==> config.mk <==
export PLATFORM = ihp-sg13g2
export DESIGN_NAME = instr_decoder
export DESIGN_NICKNAME = d
export VERILOG_FILES = /design/src/rtl/instr_decoder.sv
export SDC_FILE = /design/constraint.sdc
export NUM_CORES = 1
export LEC_CHECK = 0
export ABC_AREA = 1
export BUFFER_PORTS_ARGS = -buffer_cell sg13g2_buf_2
export CORE_AREA = 18 18 198 201
export CTS_BUF_LIST = sg13g2_buf_4
export DETAILED_ROUTE_END_ITERATION = 10
export DIE_AREA = 0 0 216 219
export MAX_ROUTING_LAYER = Metal4
export PLACE_DENSITY = 0.79
export SYNTH_ARGS = -nofsm -noshare
export SYNTH_HDL_FRONTEND = slang
export SYNTH_SLANG_ARGS = --single-unit
==> constraint.sdc <==
create_clock -name clk -period 3.9 [get_ports clk]
set_clock_uncertainty 0.05 [all_clocks]
set_input_delay 0 -clock clk [delete_from_list [all_inputs] [get_ports clk]]
set_output_delay 0 -clock clk [all_outputs]
set_load 0.1 [all_outputs]
==> src/rtl/instr_decoder.sv <==
// -----------------------------------------------------------------------------
// instr_decoder
//
// Single-stage decoder for a small RV32 subset: ADDI, ADD, BEQ and JAL.
// Every other encoding is reported as ILLEGAL with all register and immediate
// fields forced to zero. Each decoded record is captured in one output
// register behind a valid/ready handshake. That register is refilled on the
// same edge that drains it, so a record can move through on every cycle.
//
// Also keeps one wrapping counter per instruction class. A counter advances
// only when an instruction is accepted on the input side.
//
// Parameters
//   DATA_WIDTH  instruction / PC / immediate width (32 or more)
//   DIR_WIDTH   register address width
//   CNT_WIDTH   per-class counter width
//
// Ports
//   clk            rising-edge clock
//   arst           asynchronous active-high reset
//   in_valid       upstream offers in_instr / in_pc
//   in_ready       decoder accepts this cycle (combinational)
//   in_instr       raw RV32 instruction word
//   in_pc          address of in_instr
//   out_valid      output register holds a decoded record
//   out_ready      downstream consumes the record
//   out_kind       0=ADDI 1=ADD 2=BEQ 3=JAL 4=ILLEGAL
//   out_rd/rs1/rs2 register fields
//   out_imm        sign-extended immediate
//   out_reg_write  instruction writes a non-zero rd
//   out_target     pc+imm for BEQ/JAL, pc+4 otherwise
//   out_link       pc+4
//   cnt_*          accepted-instruction count per class
// -----------------------------------------------------------------------------
module instr_decoder #(
  parameter int DATA_WIDTH = 32,
  parameter int DIR_WIDTH  = 5,
  parameter int CNT_WIDTH  = 16
) (
  input  logic                  clk,
  input  logic                  arst,
  input  logic                  in_valid,
  output logic                  in_ready,
  input  logic [DATA_WIDTH-1:0] in_instr,
  input  logic [DATA_WIDTH-1:0] in_pc,
  output logic                  out_valid,
  input  logic                  out_ready,
  output logic [2:0]            out_kind,
  output logic [DIR_WIDTH-1:0]  out_rd,
  output logic [DIR_WIDTH-1:0]  out_rs1,
  output logic [DIR_WIDTH-1:0]  out_rs2,
  output logic [DATA_WIDTH-1:0] out_imm,
  output logic                  out_reg_write,
  output logic [DATA_WIDTH-1:0] out_target,
  output logic [DATA_WIDTH-1:0] out_link,
  output logic [CNT_WIDTH-1:0]  cnt_addi,
  output logic [CNT_WIDTH-1:0]  cnt_add,
  output logic [CNT_WIDTH-1:0]  cnt_beq,
  output logic [CNT_WIDTH-1:0]  cnt_jal,
  output logic [CNT_WIDTH-1:0]  cnt_illegal
);

  // Instruction class codes presented on out_kind
  localparam logic [2:0] KIND_ADDI    = 3'd0;
  localparam logic [2:0] KIND_ADD     = 3'd1;
  localparam logic [2:0] KIND_BEQ     = 3'd2;
  localparam logic [2:0] KIND_JAL     = 3'd3;
  localparam logic [2:0] KIND_ILLEGAL = 3'd4;

  // Major opcodes of the supported subset
  localparam logic [6:0] OP_IMM    = 7'b0010011;
  localparam logic [6:0] OP_REG    = 7'b0110011;
  localparam logic [6:0] OP_BRANCH = 7'b1100011;
  localparam logic [6:0] OP_JAL    = 7'b1101111;

  localparam logic [2:0] F3_ZERO = 3'b000;
  localparam logic [6:0] F7_ZERO = 7'b0000000;

  localparam logic [CNT_WIDTH-1:0]  CNT_ONE = {{(CNT_WIDTH-1){1'b0}}, 1'b1};
  localparam logic [DATA_WIDTH-1:0] PC_STEP = DATA_WIDTH'(4);

  // ---------------------------------------------------------------------------
  // Raw instruction fields
  // ---------------------------------------------------------------------------
  logic [6:0] opcode;
  logic [2:0] funct3;
  logic [6:0] funct7;
  logic [4:0] rd_field;
  logic [4:0] rs1_field;
  logic [4:0] rs2_field;

  assign opcode    = in_instr[6:0];
  assign rd_field  = in_instr[11:7];
  assign funct3    = in_instr[14:12];
  assign rs1_field = in_instr[19:15];
  assign rs2_field = in_instr[24:20];
  assign funct7    = in_instr[31:25];

  // Immediates for each format, sign-extended from bit 31. B and J offsets
  // are scrambled in the encoding and always have an implicit zero LSB.
  logic [DATA_WIDTH-1:0] imm_i;
  logic [DATA_WIDTH-1:0] imm_b;
  logic [DATA_WIDTH-1:0] imm_j;

  assign imm_i = {{(DATA_WIDTH-12){in_instr[31]}}, in_instr[31:20]};
  assign imm_b = {{(DATA_WIDTH-13){in_instr[31]}}, in_instr[31], in_instr[7],
                  in_instr[30:25], in_instr[11:8], 1'b0};
  assign imm_j = {{(DATA_WIDTH-21){in_instr[31]}}, in_instr[31], in_instr[19:12],
                  in_instr[20], in_instr[30:21], 1'b0};

  // ---------------------------------------------------------------------------
  // Combinational decode of the offered instruction
  // ---------------------------------------------------------------------------
  logic [2:0]            dec_kind;
  logic [DIR_WIDTH-1:0]  dec_rd;
  logic [DIR_WIDTH-1:0]  dec_rs1;
  logic [DIR_WIDTH-1:0]  dec_rs2;
  logic [DATA_WIDTH-1:0] dec_imm;
  logic                  dec_reg_write;
  logic                  dec_uses_offset;
  logic [DATA_WIDTH-1:0] dec_target;
  logic [DATA_WIDTH-1:0] dec_link;

  // Defaults describe the ILLEGAL record. Only a fully matching encoding
  // overrides them, which keeps every field zero for unknown words.
  always_comb begin
    dec_kind = KIND_ILLEGAL;
    dec_rd   = '0;
    dec_rs1  = '0;
    dec_rs2  = '0;
    dec_imm  = '0;
    case (opcode)
      OP_IMM: begin
        if (funct3 == F3_ZERO) begin
          dec_kind = KIND_ADDI;
          dec_rd   = DIR_WIDTH'(rd_field);
          dec_rs1  = DIR_WIDTH'(rs1_field);
          dec_imm  = imm_i;
        end
      end
      OP_REG: begin
        if ((funct3 == F3_ZERO) && (funct7 == F7_ZERO)) begin
          dec_kind = KIND_ADD;
          dec_rd   = DIR_WIDTH'(rd_field);
          dec_rs1  = DIR_WIDTH'(rs1_field);
          dec_rs2  = DIR_WIDTH'(rs2_field);
        end
      end
      OP_BRANCH: begin
        if (funct3 == F3_ZERO) begin
          dec_kind = KIND_BEQ;
          dec_rs1  = DIR_WIDTH'(rs1_field);
          dec_rs2  = DIR_WIDTH'(rs2_field);
          dec_imm  = imm_b;
        end
      end
      OP_JAL: begin
        dec_kind = KIND_JAL;
        dec_rd   = DIR_WIDTH'(rd_field);
        dec_imm  = imm_j;
      end
      default: begin
      end
    endcase
  end

  // Writes to x0 are architecturally discarded, so they do not count as a write
  assign dec_reg_write = ((dec_kind == KIND_ADDI) || (dec_kind == KIND_ADD) ||
                          (dec_kind == KIND_JAL)) && (dec_rd != '0);

  // Address arithmetic simply wraps at the data width
  assign dec_uses_offset = (dec_kind == KIND_BEQ) || (dec_kind == KIND_JAL);
  assign dec_link        = in_pc + PC_STEP;
  assign dec_target      = dec_uses_offset ? (in_pc + dec_imm) : dec_link;

  // ---------------------------------------------------------------------------
  // Handshake
  // ---------------------------------------------------------------------------
  logic transfer_in;
  logic transfer_out;

  // The register can take a new record when empty or when it drains on this edge
  assign in_ready     = !out_valid || out_ready;
  assign transfer_in  = in_valid && in_ready;
  assign transfer_out = out_valid && out_ready;

  // Valid flag: a load wins over a drain so back-to-back records keep it high
  always_ff @(posedge clk or posedge arst) begin
    if (arst) begin
      out_valid <= 1'b0;
    end else if (transfer_in) begin
      out_valid <= 1'b1;
    end else if (transfer_out) begin
      out_valid <= 1'b0;
    end
  end

  // Output record register: loads only on an accepted input, otherwise holds
  always_ff @(posedge clk or posedge arst) begin
    if (arst) begin
      out_kind      <= 3'd0;
      out_rd        <= '0;
      out_rs1       <= '0;
      out_rs2       <= '0;
      out_imm       <= '0;
      out_reg_write <= 1'b0;
      out_target    <= '0;
      out_link      <= '0;
    end else if (transfer_in) begin
      out_kind      <= dec_kind;
      out_rd        <= dec_rd;
      out_rs1       <= dec_rs1;
      out_rs2       <= dec_rs2;
      out_imm       <= dec_imm;
      out_reg_write <= dec_reg_write;
      out_target    <= dec_target;
      out_link      <= dec_link;
    end
  end

  // ---------------------------------------------------------------------------
  // Per-class statistics: one counter steps per accepted instruction, wrapping
  // ---------------------------------------------------------------------------
  always_ff @(posedge clk or posedge arst) begin
    if (arst) begin
      cnt_addi    <= '0;
      cnt_add     <= '0;
      cnt_beq     <= '0;
      cnt_jal     <= '0;
      cnt_illegal <= '0;
    end else if (transfer_in) begin
      case (dec_kind)
        KIND_ADDI: cnt_addi    <= cnt_addi + CNT_ONE;
        KIND_ADD:  cnt_add     <= cnt_add + CNT_ONE;
        KIND_BEQ:  cnt_beq     <= cnt_beq + CNT_ONE;
        KIND_JAL:  cnt_jal     <= cnt_jal + CNT_ONE;
        default:   cnt_illegal <= cnt_illegal + CNT_ONE;
      endcase
    end
  end

endmodule

==> metrics.yaml, run 1 <==
run_status:
  status: "finished with violations"
  failed_checks: "max-fanout violations"
setup_path:
  cp-end-kind: "flop"
  crit_type: "in2reg"
  critPathMaxStageDelay_ps: 400
  worstPathRequired_ps: 4120
  arrival_ps: 4020
  slowest_stage: "dlygate4sd3_1"
  worst_setup_path_start_kind: "input pin"
  crit_family: "simple AND/OR/NAND/NOR gates"
  cp_max_fo: 5
  critPathMostFrequentCell: "nor2_2"
  worst-path-buf-inv: 14
die:
  nWellTaps: 0
  core-area_sq_mm: 0.03257
  io_pins: 265
  die_x_microns: 216
  die_h_microns: 219
  rows: 48
  initial_utilization_pct: 54.80
  dieArea_sq_mm: 0.04730
route:
  drt-total-wl_microns: 42640
  first_pass_iters: 5
  drtAntennaViolNets: 0
  viasPerCell: 5.763
  wirelength_metal2_microns: 22090
  route.metal4.wl_microns: 2241
  avgRoutedWirePerCell_microns: 26.31
  vias: 9342
  drc: 0
  first_iter_violations: 562
  dr_wl_metal3_microns: 18310
placed_design:
  hpwl_microns: 33110
  gp_congestion: 0.7104
  port_buffers: 264
  post_dp_cell_area_sq_mm: 0.02037
sta:
  timing.fmax_mhz: 263.4
  post-route-period-util_pct: 97.36
  hold_viol: 0
  worst_slew_pin_slew_ps: 444.1
  period_needed_ps: 3797
  setup_viol_count_final: 0
  drv_fanout: 1
  max_slew_margin_pct: 82.29
  maxSlewViolCount: 0
power:
  power.leakage_nw: 775.9
  pwr_density_cell_mw_per_mm2: 214.0
  peakVddDrop_mv: 2.986
cells_and_area:
  fin_util_pct: 69.13
  drive_gt1_share_pct: 23.69
  areaGrowthSynthToFinish_pct: 26.14
  design_area_sq_mm: 0.02252
  antenna_cells: 0
  nets: 1683
synth:
  synth_top_area_share_pct: 50.50
  synth_area_leaders: "dfrbpq_1 (50%), nand2_1 (6.3%), nor2_1 (6.1%)"
  yosys.area.top_type: "dfrbpq_1"
  ys_warn_count: 1
  synth_nets: 1253
  ys_seq_area_share_pct: 50.50
  synth_area_sq_mm: 0.01785
  synth.ff_latch_count: 184
  ys_types: 30
  syn_area_per_cell_sq_um: 15.06
  synth_cells: 1185
global_routing:
  grt_usage_pct: 16.35
  grt_pass1_vias: 9593
  antenna_found_initial: 0
  grt_pass1_wl_microns: 65330
  grt_overflow: 0
  grt_max_degree: 17
worst_hold_path:
  hold_path_class: "in2reg"
clock_tree:
  cts_made_buffers: 49
  insertion_delay_ps: 400
  cts_tree: "built"
  cts_max_level: 5
  clk_transition_reported_paths_ps: 40
  cts.sinks: 184
  clockBufferDepth: 3
  cts_root_buf: "buf_4"
flow_run:
  cap_violations: 0
-- state kept, by name, summed over array words and instances, names as in the netlist, 16 cells and up --
name / count
cnt_jal: 16
out_imm: 21
cnt_illegal: 16
out_target: 31
out_link: 32
cnt_add: 16
cnt_beq: 16
cnt_addi: 16
-- metal layers --
| metal | GRT usage [%] | part of all wire (%) | vias up |
|---|---|---|---|
| Metal5 | - | 0 | - |
| Metal4 | 0.7697 | 5.3 | 0 |
| Metal1 | - | - | 4774 |
| Metal3 | 18.08 | 43 | 310 |
| Metal2 | 29.64 | 52 | 4258 |
-- cell families (layout without fill, tap and decap cells) --
logic type,count (synthesis),after routing,synth area share (%)
buf+inv,201,637,7.024
compound gates,180,180,9.451
flops,184,184,50.50
xor+xnor,92,92,7.481
mux,13,13,1.321
simple gates,515,515,24.22
-- layout by cell type (no fill, tap or decap), drive strengths merged, types with 60 or more instances in the layout --
| cell | count |
|---|---|
| a21oi | 98 |
| buf | 388 |
| dfrbpq | 184 |
| dlygate4sd3 | 82 |
| inv | 167 |
| nand2 | 195 |
| nand3 | 60 |
| nor2 | 166 |
| o21ai | 61 |
| xnor2 | 75 |
-- what timing repair did --
action / 4_1_cts / 5_1_grt
hold endpoints to repair: 110 / 0
endpoints found under the setup margin: 0 / 1
resized for setup: 0 / 1
hold buffers: 82 / 0
setup buffers: 0 / 7
-- worst reg2reg max path, delay by kind of cell (launching register included) --
family	cells	stage delay (ps)
buf+inv	5	820
simple gates	6	1150
xor+xnor	1	110
flops	1	190
-- path summary, 6_finish.rpt --
path	start	to	slack (ps)	cells after the start
hold reg to reg	cnt_beq[15]	cnt_beq[15]	230	1
setup / recovery	in_pc[3]	out_link[30]	100	41
min in group asynchronous	arst	cnt_beq[12]	280	3
setup reg to reg	out_valid	cnt_beq[15]	1460	12
hold / removal	in_instr[5]	out_imm[1]	40	7
max in group asynchronous	arst	out_target[1]	2340	8
-- power breakdown --
group | switching [mW] | internal (mW)
logic | 0.856 | 0.249
clock network | 0.468 | 0.466
registers | 0.0714 | 2.71
total | 1.39 | 3.42
-- synth_stat cells, drive strengths merged --
cell and number:
dfrbpq 184, o21ai 61, nor4 4, nand3 60, nand3b 11, mux2 13
xnor2 75, and3 4, nand2b 13, nand4 6, xor2 17, a21oi 98
nor2b 29, inv 159, buf 42, nor2 166, nor3 19, nand2 195
a21o 9, a22oi 12, and2 8
-- through the flow --
| step | TNS (ps) | instances | hold WS, ps | setup slack, ps | total power [mW] |
|---|---|---|---|---|---|
| after floorplan | 0 | 1185 | 53.12 | 518.6 | 3.636 |
| after global placement | 0 | 1475 | 133.0 | 820.2 | 3.849 |
| after detailed placement | 0 | 1475 | 140.0 | 709.3 | 3.862 |
| after global routing | -72.87 | 1621 | 2.357 | -72.87 | 4.970 |
| final | 0 | 1621 | 44.04 | 102.9 | 4.818 |
| after CTS | 0 | 1614 | 10.61 | 305.8 | 4.826 |
-- layout make-up --
type / count / area [sq um]
multi-input combinational: 800 / 7586
clock buffer: 49 / 711.2
timing repair buffer: 421 / 4280
clock inverter: 8 / 43.55
inverter: 159 / 881.8
fill: 1578 / 10060
sequential: 184 / 9014
No activity file was read; power rests on OpenSTA's default activity.
==> run 2: changes to the inputs <==
--- a/config.mk
+++ b/config.mk
@@ -7,10 +7,12 @@
 export LEC_CHECK = 0
 export ABC_AREA = 1
 export BUFFER_PORTS_ARGS = -buffer_cell sg13g2_buf_2
-export CORE_AREA = 18 18 198 201
+export CELL_PAD_IN_SITES_DETAIL_PLACEMENT = 0
+export CELL_PAD_IN_SITES_GLOBAL_PLACEMENT = 2
+export CORE_AREA = 18 18 245 248
 export CTS_BUF_LIST = sg13g2_buf_4
 export DETAILED_ROUTE_END_ITERATION = 10
-export DIE_AREA = 0 0 216 219
+export DIE_AREA = 0 0 263 266
 export MAX_ROUTING_LAYER = Metal4
 export PLACE_DENSITY = 0.79
 export SYNTH_ARGS = -nofsm -noshare
==> run 2 against run 1 <==
  * The flow still finishes with violations (max-fanout violations)
  * Hold slack got worse by 19 ps
  * Flip-flop and latch count is the same
  * Utilization down 25 points
  * Clock power is 4.0% higher
  * Via count is 4.8% lower
  * Fmax grew 4.6%
  * Cell count is 0.19% lower
  * Worst setup slack improved by 170 ps
  * Count of clock-buffer cells in the layout unchanged
  * Highest routed layer unchanged
==> metrics.yaml, run 2 (synthesis gave the netlist of run 1 again) <==
clock_tree:
  insertion_delay_ps: 400
  clk_transition_reported_paths_ps: 50
  hold_buffers: 83
  clockBufferDepth: 3
  cts_made_buffers: 49
  cts_resized: 0
  cts_setup_buffers: 0
  cts_max_level: 5
  cts.sinks: 184
  cts_tree: "built"
  cts_root_buf: "buf_4"
worst_hold_path:
  hold_path_class: "in2reg"
global_routing:
  grt_usage_pct: 11.84
  grt_max_degree: 17
  antenna_found_initial: 0
  grt_overflow: 0
  grt_pass1_vias: 9485
  grt_pass1_wl_microns: 68240
power:
  power.leakage_nw: 1901
  peakVddDrop_mv: 5.213
  pwr_density_cell_mw_per_mm2: 215.8
route:
  avgRoutedWirePerCell_microns: 28.46
  vias: 8893
  first_pass_iters: 4
  drt-total-wl_microns: 46050
  drc: 0
  drtAntennaViolNets: 0
  first_iter_violations: 422
  viasPerCell: 5.496
setup_path:
  critPathMaxStageDelay_ps: 390
  worstPathRequired_ps: 4130
  crit_type: "in2reg"
  arrival_ps: 3860
  critPathMostFrequentCell: "nor2_2"
  cp-end-kind: "flop"
  slowest_stage: "dlygate4sd3_1"
  worst_setup_path_start_kind: "input pin"
  cp_max_fo: 5
die:
  dieArea_sq_mm: 0.06996
  nWellTaps: 0
  initial_utilization_pct: 34.74
  rows: 60
  io_pins: 265
  die_h_microns: 266
  core-area_sq_mm: 0.05138
  die_x_microns: 263
sta:
  rsz0062_at_grt: "no"
  worst_slew_pin_slew_ps: 492.8
  period_needed_ps: 3631
  setup_ws_ps: 268.6
  hold_viol: 0
  post-route-period-util_pct: 93.11
  finalSetupTns_ps: 0
  maxSlewViolCount: 0
  drv_fanout: 1
  max_slew_margin_pct: 80.35
  setup_viol_count_final: 0
  timing.fmax_mhz: 275.4
cells_and_area:
  areaGrowthSynthToFinish_pct: 26.04
  largest_registers: "out_link x32, out_target x31, out_imm x21"
  design_area_sq_mm: 0.02250
  final_common_cell: "buf_2"
  largest-register: "out_link"
  mostFrequentLayoutCells: "buf_2 (264), dfrbpq_1 (184), inv_1 (158)"
  nets: 1680
  fillers: 3281
  final_cells: 1618
  fin_util_pct: 43.79
  largest_reg_flops: 32
  drive_gt1_share_pct: 23.61
  antenna_cells: 0
placed_design:
  port_buffers: 264
  dpl.cell_count: 1478
  pre_cts_ws_ps: 640.4
  hpwl_microns: 37290
  gp_congestion: 0.6700
  post_dp_cell_area_sq_mm: 0.02039
flow_run:
  cap_violations: 0
run_status:
  failed_checks: "max-fanout violations"
  status: "finished with violations"
## run 2: cell count changes in the layout (fill, tap and decap cells not counted), sizes merged
cell,before,now
buf,388,384
dlygate4sd3,82,83
## run 2: area by class of cell
class / instances / area [sq um] / share of cell area [%]
flip-flops and latches: 184 / 9014 / 40.06
multi-input cells: 800 / 7582 / 33.70
repair buffers: 418 / 4266 / 18.96
inverters: 159 / 881.8 / 3.919
clock buffers: 49 / 711.2 / 3.161
clock inverters: 8 / 43.55 / 0.1935
## run 2: critical path, delay by kind of cell
kind,cells,cell delay [ps]
AND/OR/NAND/NOR,26,2090
AO/OA/AOI/OAI,1,40
buffers and inverters,14,1730
## run 2: layer usage
metal,wire (microns),track usage [%]
Metal2,23460,20.15
Metal3,21910,14.59
Metal4,679,0
Metal5,0,-
## run 2: where the power goes
part | switching [mW] | internal (mW) | total [mW]
sequential | 0.0673 | 2.70 | 2.77
combinational | 0.860 | 0.250 | 1.11
clock | 0.503 | 0.467 | 0.972
total | 1.43 | 3.42 | 4.85
## run 2: metrics by stage
step,hold slack (ps),power (mW)
floorplan,53.12,3.636
global placement,126.6,3.875
detailed placement,141.6,3.877
CTS,7.800,4.893
global route,35.85,5.029
finish,25.51,4.854
## run 2: path summary, 6_finish.rpt
check | from | endpoint | slack, ps | cells past startpoint
setup / recovery | in_pc[3] | out_link[30] | 270 | 41
hold / removal | in_pc[12] | out_target[13] | 30 | 6
setup reg to reg | out_valid | cnt_addi[15] | 1690 | 12
hold reg to reg | cnt_addi[15] | cnt_addi[15] | 230 | 1
max in group asynchronous | arst | out_target[9] | 2890 | 6
min in group asynchronous | arst | cnt_beq[9] | 70 | 3
==> run 3: changes to the inputs <==
--- a/config.mk
+++ b/config.mk
@@ -9,10 +9,11 @@
 export BUFFER_PORTS_ARGS = -buffer_cell sg13g2_buf_2
 export CELL_PAD_IN_SITES_DETAIL_PLACEMENT = 0
 export CELL_PAD_IN_SITES_GLOBAL_PLACEMENT = 2
-export CORE_AREA = 18 18 245 248
+export CORE_AREA = 25 25 252 255
 export CTS_BUF_LIST = sg13g2_buf_4
 export DETAILED_ROUTE_END_ITERATION = 10
-export DIE_AREA = 0 0 263 266
+export DIE_AREA = 0 0 277 280
+export GPL_TIMING_DRIVEN = 0
 export MAX_ROUTING_LAYER = Metal4
 export PLACE_DENSITY = 0.79
 export SYNTH_ARGS = -nofsm -noshare
==> run 3 against run 2 <==
  * The run still ends with max-fanout violations unresolved
  * Critical path depth is 3 lower
  * Worst setup slack better by 110 ps
  * First-iteration DRC count is 7.6% lower
  * Routed wire length is 16% higher
  * Register-to-register slack worse by 420 ps
  * Largest cell class unchanged
  * Largest power group unchanged
==> metrics.yaml, run 3 (synthesis gave the netlist of run 1 again) <==
sta:
  maxSlewViolCount: 0
  hold_viol: 0
  setup_ws_ps: 376.3
  rsz0062_at_grt: "no"
  drv_fanout: 1
  worst_slew_pin_slew_ps: 525.0
  post-route-period-util_pct: 90.35
  timing.fmax_mhz: 283.8
  holdWs_ps: 11.01
  period_needed_ps: 3524
  max_slew_margin_pct: 79.06
  setup_viol_count_final: 0
route:
  route.metal4.wl_microns: 1001
  vias: 9262
  drc: 0
  first_iter_violations: 390
  first_pass_iters: 4
  dr_wl_metal3_microns: 25640
  drtAntennaViolNets: 0
  drt-total-wl_microns: 53560
  wirelength_metal2_microns: 26920
  viasPerCell: 5.559
  avgRoutedWirePerCell_microns: 32.15
power:
  pwr_density_cell_mw_per_mm2: 214.0
  clkPwrFrac_pct: 20.0
  power_frac_comb_pct: 23.5
  p_switching_mw: 1.467
  p_int_mw: 3.433
  p_sw_share_pct: 29.93
  p_seq_share_pct: 56.5
  power.leakage_nw: 1894
  peakVddDrop_mv: 6.515
cells_and_area:
  fillers: 3222
  layout.area.seq_sq_mm: 0.009014
  multi_input_area_sq_mm: 0.007590
  largest_registers: "out_link x32, out_target x31, out_imm x21"
  largest_reg_flops: 32
  drive_gt1_share_pct: 23.47
  antenna_cells: 0
  areaGrowthSynthToFinish_pct: 28.32
  final_common_cell: "buf_2"
  largest-register: "out_link"
  nets: 1728
  mostFrequentLayoutCells: "buf_2 (264), dfrbpq_1 (184), inv_1 (158)"
setup_path:
  worstPathRequired_ps: 4120
  arrival_ps: 3750
  cp-end-kind: "flop"
  worst-path-buf-inv: 14
  critPathMaxStageDelay_ps: 410
  worst_setup_path_start_kind: "input pin"
  cp_max_fo: 5
  crit_family: "simple AND/OR/NAND/NOR gates"
  crit_type: "in2reg"
  slowest_stage: "dlygate4sd3_1"
  critPathMostFrequentCell: "nor2_2"
die:
  die_h_microns: 280
  io_pins: 265
  nWellTaps: 0
  core-area_sq_mm: 0.05138
  die_x_microns: 277
  rows: 60
  initial_utilization_pct: 34.74
  dieArea_sq_mm: 0.07756
placed_design:
  port_buffers: 264
  pre_cts_ws_ps: 472.3
  hpwl_microns: 43480
  gp_congestion: 0.7173
run_status:
  failed_checks: "max-fanout violations"
  status: "finished with violations"
flow_run:
  cap_violations: 0
global_routing:
  antenna_found_initial: 0
  grt_pass1_vias: 9843
  grt_pass1_wl_microns: 75650
  grt_max_degree: 17
  grt_overflow: 0
  grt_usage_pct: 12.32
clock_tree:
  cts_max_level: 5
  clockBufferDepth: 3
  clk_transition_reported_paths_ps: 50
  insertion_delay_ps: 400
  cts.sinks: 184
  cts_root_buf: "buf_4"
  cts_tree: "built"
  cts_made_buffers: 49
worst_hold_path:
  hold_path_class: "in2reg"
[run 3: changes by cell type in the layout (fill, tap and decap cells not counted)]
cell,delta
buf_1,+46
buf_4,+2
buf_8,+5
dlygate4sd3_1,-5
nand2_1,-1
nand2_2,+1
nor2_1,-1
nor2_2,+1
[run 3: power groups by stage]
stage / Clock [mW] / Sequential, mW / Combinational (mW)
finish: 0.980 / 2.77 / 1.15
global route: 1.08 / 2.78 / 1.21
CTS: 0.997 / 2.77 / 1.16
detailed placement: 0 / 2.80 / 1.11
global placement: 0 / 2.84 / 1.09
floorplan: 0 / 3.38 / 0.253
[run 3: through the flow]
| step | setup TNS (ps) | util [%] | std cells | power, mW | cell area, sq um |
|---|---|---|---|---|---|
| finish | 0 | 44.58 | 1666 | 4.902 | 22910 |
| global route | 0 | 44.58 | 1666 | 5.069 | 22910 |
| CTS | 0 | 44.25 | 1648 | 4.928 | 22740 |
| detailed placement | 0 | 40.30 | 1513 | 3.913 | 20710 |
| global placement | -167930 | 39.40 | 1449 | 3.925 | 20250 |
| floorplan | 0 | - | 1185 | 3.636 | 17850 |
[run 3: final timing paths]
path / start / endpoint / slack [ps] / cells after the start
max: in_pc[2] / out_link[27] / 380 / 38
min: in_instr[3] / out_imm[2] / 10 / 8
max reg2reg: out_valid / out_target[4] / 1270 / 12
min reg2reg: cnt_beq[15] / cnt_beq[15] / 230 / 1
max in group asynchronous: arst / cnt_jal[2] / 2970 / 6
min in group asynchronous: arst / cnt_illegal[7] / 30 / 3
[run 3: what timing repair did]
item                       4_1_cts  5_1_grt
setup buffers                    0       18
resized for setup                0        6
setup endpoints to repair        0        4
hold endpoints to repair       102        1
hold buffers                    78        1
[run 3: cell type report]
type | count | area share, %
sequential | 184 | 39.35
multi-input combinational | 800 | 33.14
timing repair buffer | 424 | 18.74
inverter | 159 | 3.850
clock buffer | 49 | 3.105
buffer | 42 | 1.624
clock inverter | 8 | 0.1901
[run 3: metal layers]
layer	GRT usage [%]	part of all wire [%]
Metal5	-	0
Metal4	0.01680	1.9
Metal3	15.58	48
Metal2	20.46	50
[run 3: worst min-delay path, delay by kind of cell]
family,cells,cell delay [ps]
AOI/OAI and AO/OA,1,50
and+or+nand+nor,4,250
buffers and inverters,3,130
